[src/rtl/checkout_arbiter.sv]
// Two-lane checkout controller: round-robin arbitration of lane requests onto one shared
// item-display datapath, with display dwell, stolen-item alarm and saturating sale/discount tallies.
module checkout_arbiter #(
  parameter int unsigned DWELL = 4,
  parameter int unsigned CNT_W = 8
) (
  input  logic             clk,
  input  logic             rst_n,
  input  logic             req0,
  input  logic [3:0]       upc0,
  input  logic             req1,
  input  logic [3:0]       upc1,
  input  logic             clr_alarm,
  input  logic             stolen,
  input  logic             discount,
  output logic [3:0]       sel_upc,
  output logic             disp_en,
  output logic             gnt0,
  output logic             gnt1,
  output logic             busy,
  output logic             alarm,
  output logic             err,
  output logic [CNT_W-1:0] sale_count,
  output logic [CNT_W-1:0] disc_count,
  output logic [1:0]       dbg_state
);

  typedef enum logic [1:0] {
    ST_IDLE  = 2'd0,
    ST_LOAD  = 2'd1,
    ST_SHOW  = 2'd2,
    ST_ALARM = 2'd3
  } state_e;

  localparam logic [CNT_W-1:0] CNT_MAX    = '1;
  localparam logic [CNT_W-1:0] CNT_ONE    = {{(CNT_W-1){1'b0}}, 1'b1};
  localparam logic [7:0]       DWELL_LAST = 8'(DWELL - 1);

  state_e           state_q, state_d;
  logic [3:0]       upc_q, upc_d;
  logic             lane_q, lane_d;
  logic             last_q, last_d;
  logic [7:0]       timer_q, timer_d;
  logic [CNT_W-1:0] sale_q, sale_d;
  logic [CNT_W-1:0] disc_q, disc_d;
  logic             code_ok;

  // Item select values 3'b010 and 3'b111 have no decoder entry.
  assign code_ok = (upc_q[2:0] != 3'b010) && (upc_q[2:0] != 3'b111);

  always_ff @(posedge clk or negedge rst_n) begin
    if (!rst_n) begin
      state_q <= ST_IDLE;
      upc_q   <= 4'h0;
      lane_q  <= 1'b0;
      last_q  <= 1'b1;
      timer_q <= 8'd0;
      sale_q  <= '0;
      disc_q  <= '0;
    end else begin
      state_q <= state_d;
      upc_q   <= upc_d;
      lane_q  <= lane_d;
      last_q  <= last_d;
      timer_q <= timer_d;
      sale_q  <= sale_d;
      disc_q  <= disc_d;
    end
  end

  // Request handshake: a lane holds req with a stable upc until it sees its one-cycle gnt,
  // and a req still high in a later IDLE cycle counts as a fresh request. last_q records the
  // most recently granted lane (reset value 1 so lane 0 is favoured first).
  always_comb begin
    state_d = state_q;
    upc_d   = upc_q;
    lane_d  = lane_q;
    last_d  = last_q;
    timer_d = timer_q;
    sale_d  = sale_q;
    disc_d  = disc_q;
    case (state_q)
      ST_IDLE: begin
        if (req0 || req1) begin
          if (req0 && req1) lane_d = ~last_q;
          else              lane_d = req1;
          last_d  = lane_d;
          upc_d   = lane_d ? upc1 : upc0;
          state_d = ST_LOAD;
        end
      end
      ST_LOAD: begin
        if (!code_ok) begin
          state_d = ST_IDLE;
        end else if (stolen) begin
          state_d = ST_ALARM;
        end else begin
          if (sale_q != CNT_MAX) sale_d = sale_q + CNT_ONE;
          if (discount && (disc_q != CNT_MAX)) disc_d = disc_q + CNT_ONE;
          timer_d = DWELL_LAST;
          state_d = ST_SHOW;
        end
      end
      ST_SHOW: begin
        if (timer_q == 8'd0) state_d = ST_IDLE;
        else                 timer_d = timer_q - 8'd1;
      end
      ST_ALARM: begin
        if (clr_alarm) state_d = ST_IDLE;
      end
      default: state_d = ST_IDLE;
    endcase
  end

  assign gnt0       = (state_q == ST_LOAD) && !lane_q;
  assign gnt1       = (state_q == ST_LOAD) && lane_q;
  assign err        = (state_q == ST_LOAD) && !code_ok;
  assign disp_en    = ((state_q == ST_LOAD) && code_ok) || (state_q == ST_SHOW) ||
                      (state_q == ST_ALARM);
  assign busy       = (state_q != ST_IDLE);
  assign alarm      = (state_q == ST_ALARM);
  assign sel_upc    = upc_q;
  assign sale_count = sale_q;
  assign disc_count = disc_q;
  assign dbg_state  = state_q;

endmodule

[config.mk]
export PLATFORM = ihp-sg13g2
export DESIGN_NAME = checkout_arbiter
export DESIGN_NICKNAME = d
export VERILOG_FILES = /design/src/rtl/checkout_arbiter.sv
export SDC_FILE = /design/constraint.sdc
export NUM_CORES = 1
export LEC_CHECK = 0
export ABC_AREA = 1
export BUFFER_PORTS_ARGS = -buffer_cell sg13g2_buf_2
export CORE_MARGIN = 20
export CORE_UTILIZATION = 40
export DETAILED_ROUTE_END_ITERATION = 8
export PLACE_DENSITY = 0.64
export SLEW_MARGIN = 10
export SYNTH_ARGS = -nofsm -noshare
export SYNTH_HDL_FRONTEND = slang
export SYNTH_SLANG_ARGS = --single-unit
[constraint.sdc]
create_clock -name clk -period 1.15 [get_ports clk]
set_input_delay 0.2875 -clock clk [delete_from_list [all_inputs] [get_ports clk]]
set_output_delay 0.2875 -clock clk [all_outputs]
set_load 0.05 [all_outputs]
==> flow_summary.json <==
{
  "synthDistinctLibCells": 23,
  "drc_errors": 0,
  "n_antenna_cell": 0,
  "utilization": 0.556,
  "status": "complete, but fails checks",
  "wire_per_inst_um": 19.6,
  "die_w_um": 129,
  "synthCells": 218,
  "yosysTopAreaCell": "dfrbpq_1",
  "firstDrtPassIters": 4,
  "dieHeight_um": 129,
  "finalWorstSetupSlack_ns": -0.0101,
  "power.total_uw": 4950,
  "synth_top_area_frac": 0.500,
  "rsz0062_at_grt": "yes",
  "start_util": 0.427,
  "area.sequential_sq_um": 1590,
  "grt_pass1_vias": 1580,
  "critPathSlowestCell": "dfrbpq_2",
  "cp_top_family": "buffers and inverters",
  "crit_required_ns": 0.86,
  "final-instance-count-excl-fill": 306,
  "syn-cell-area_sq_um": 3130,
  "port_buffers": 42,
  "worstSkewPairLatency_ns": 0.22,
  "fin_area_sq_um": 4080,
  "cts_max_level": 3,
  "max_stage_delay_ns": 0.21,
  "synth_compound_area_frac": 0.0770,
  "clk_pin_slew_ns": 0.04,
  "postSynthAreaPerCell_sq_um": 14.4,
  "area_growth_pct": 30.3,
  "place_inst": 279,
  "routed_wl_mm": 6.00,
  "cpMostUsedCell": "nor2_2",
  "synthXorXnorAreaFrac": 0.0556,
  "critical_path_buf_inv_count": 4,
  "ys_ff_latch": 32,
  "io_pins": 43,
  "synth_nets": 233,
  "grt_pass1_wl_mm": 9.18,
  "drv_slew": 0,
  "cp-end-kind": "primary output",
  "arrival_ns": 0.87,
  "gp_congestion": 0.544,
  "cts-root-buf": "buf_4",
  "cts_inserted_buffers": 9,
  "holdCritPathClass": "in2reg",
  "multiInputGateArea_sq_um": 1430,
  "tap_cells": 0,
  "num-fill-cells": 426,
  "max_slew_margin": 0.901,
  "finalCritPeriodShare": 1.01,
  "antenna_found_initial": 0,
  "p_leak_uw": 0.225,
  "dp_hpwl_mm": 4.51,
  "vias": 1547,
  "grt.overflow.total": 0,
  "die_area_sq_um": 16500,
  "synth_comb_area_leader": "simple AND/OR/NAND/NOR gates",
  "layout-drive-gt1-share": 0.359,
  "hold_slack_ns": 0.243,
  "synth_mux_area_frac": 0,
  "synthTopCellsByArea": "dfrbpq_1, nand2_1, inv_1",
  "fin_crit_ns": 1.16,
  "finalClockSkew_ns": 0.00579,
  "max_freq_mhz": 862,
  "cts_sinks": 32,
  "finalSetupViolations": 1,
  "grt_start_max_net_pins": 9,
  "hold_viol_final": 0,
  "worst_slew_pin_slew_ns": 0.249,
  "violations": "negative setup slack",
  "synth_seq_area_share": 0.500,
  "vias_per_cell": 5.06,
  "ir_worst_vdd_uv": 13000,
  "num_rows": 22,
  "path_class": "reg2out",
  "path_cells": "inv_2, nor2_2, buf_2, inv_4, nor2_2, buf_8",
  "cts_buffer_depth": 2,
  "fin_nets": 316,
  "drt_iter0_drc": 80,
  "grtUsageTotal": 0.0511,
  "yosysWarnings": 1,
  "power_density_nw_per_um2": 1210,
  "drv_fanout": 0,
  "placed_cell_area_sq_um": 3680,
  "synth-simple-area-share": 0.302,
  "cp-start-kind": "register",
  "maxCapViolations": 0,
  "cts_tree": "built",
  "core_area_sq_um": 7340,
  "ant_nets": 0,
  "crit_path_max_fanout": 4
}
path summary, 6_finish.rpt:
path                               start       endpoint  slack, ns  depth (start not counted)
setup reg to reg              timer_q[1]     timer_q[2]       0.04                          8
max in group asynchronous          rst_n     timer_q[2]       0.55                          2
hold reg to reg            sale_count[0]  sale_count[0]       0.30                          1
min in group asynchronous          rst_n  disc_count[1]       0.29                          1
setup / recovery            dbg_state[0]           gnt0      -0.01                          6
hold / removal                   upc0[2]     sel_upc[2]       0.24                          3
power breakdown:
part,total (uW),internal (uW),switching (uW)
registers,2260,2050,211
clock network,633,354,278
logic,2050,762,1290
synthesized netlist by cell type:
cell      instances
nand4_1           1
dfrbpq_1         32
nor2_2            5
nor3_2            1
nor3_1            1
nor2b_1           1
a21oi_1           9
o21ai_1          14
nor2b_2           3
nand2_2           7
and2_1            1
nor2_1            8
nor4_1            1
nand3_1          18
xor2_1            5
nand2b_2          1
buf_4             1
a22oi_1           3
buf_2             1
nand2_1          62
inv_1            33
nand2b_1          3
xnor2_1           7
cell families (layout without fill, tap and decap cells):
kind of cell    Yosys count  in the layout
compound gates           26             26
xor+xnor                 12             12
flops                    32             32
simple gates            113            113
buf+inv                  35            123
per-stage QoR:
stage               TNS, ns  worst slack [ns]
floorplan                 0            0.0115
finish              -0.0101           -0.0101
CTS                 -0.0104           -0.0104
global route         -0.737           -0.0753
detailed placement        0            0.0167
global placement          0            0.0608
sequential cells by signal, summed over array words and instances (netlist names):
name	flops
disc_count	8
sale_count	8
timer_q	8
sel_upc	4
dbg_state	2
lane_q	1
last_q	1
metal layers:
| metal | wire [um] | vias up | part of all wire | track usage |
|---|---|---|---|---|
| Metal1 | - | 884 | - | - |
| Metal2 | 3280 | 652 | 0.55 | 0.121 |
| Metal3 | 2610 | 11 | 0.44 | 0.0873 |
| Metal4 | 102 | 0 | 0.017 | 0 |
| Metal5 | 0 | - | 0 | 0 |
cells in the final DEF (no fill, tap or decap):
cell type and count:
nor2_1 3, a21oi_1 8, nand2b_2 1, buf_1 31
buf_8 4, buf_2 45, o21ai_1 14, nand2b_1 3
nor3_2 1, inv_2 3, nor2b_2 3, nand2_1 49
nand3_1 18, and2_1 1, xor2_1 5, nor2_2 10
nor4_1 1, nand2_2 20, inv_1 29, inv_4 1
nor2b_1 1, nand4_1 1, a22oi_1 3, xnor2_1 7
a21oi_2 1, dfrbpq_2 11, buf_4 10, dfrbpq_1 21
nor3_1 1
tightest hold or removal path: stages:
cell and delay (ns):
buf_2 0.06, inv_1 0.03, o21ai_1 0.05
final cells by class:
| class | count | area share |
|---|---|---|
| clock buffers | 16 | 0.0444 |
| flip-flops and latches | 32 | 0.389 |
| repair buffers | 74 | 0.169 |
| multi-input cells | 151 | 0.351 |
| inverters | 33 | 0.0466 |
timing repair:
item	4_1_cts	5_1_grt
setup buffers	3	9
resized for setup	15	23
hold buffers	0	0
setup endpoints to repair	4	29
pin swaps	1	10
Power figures use the tool's default switching activity.
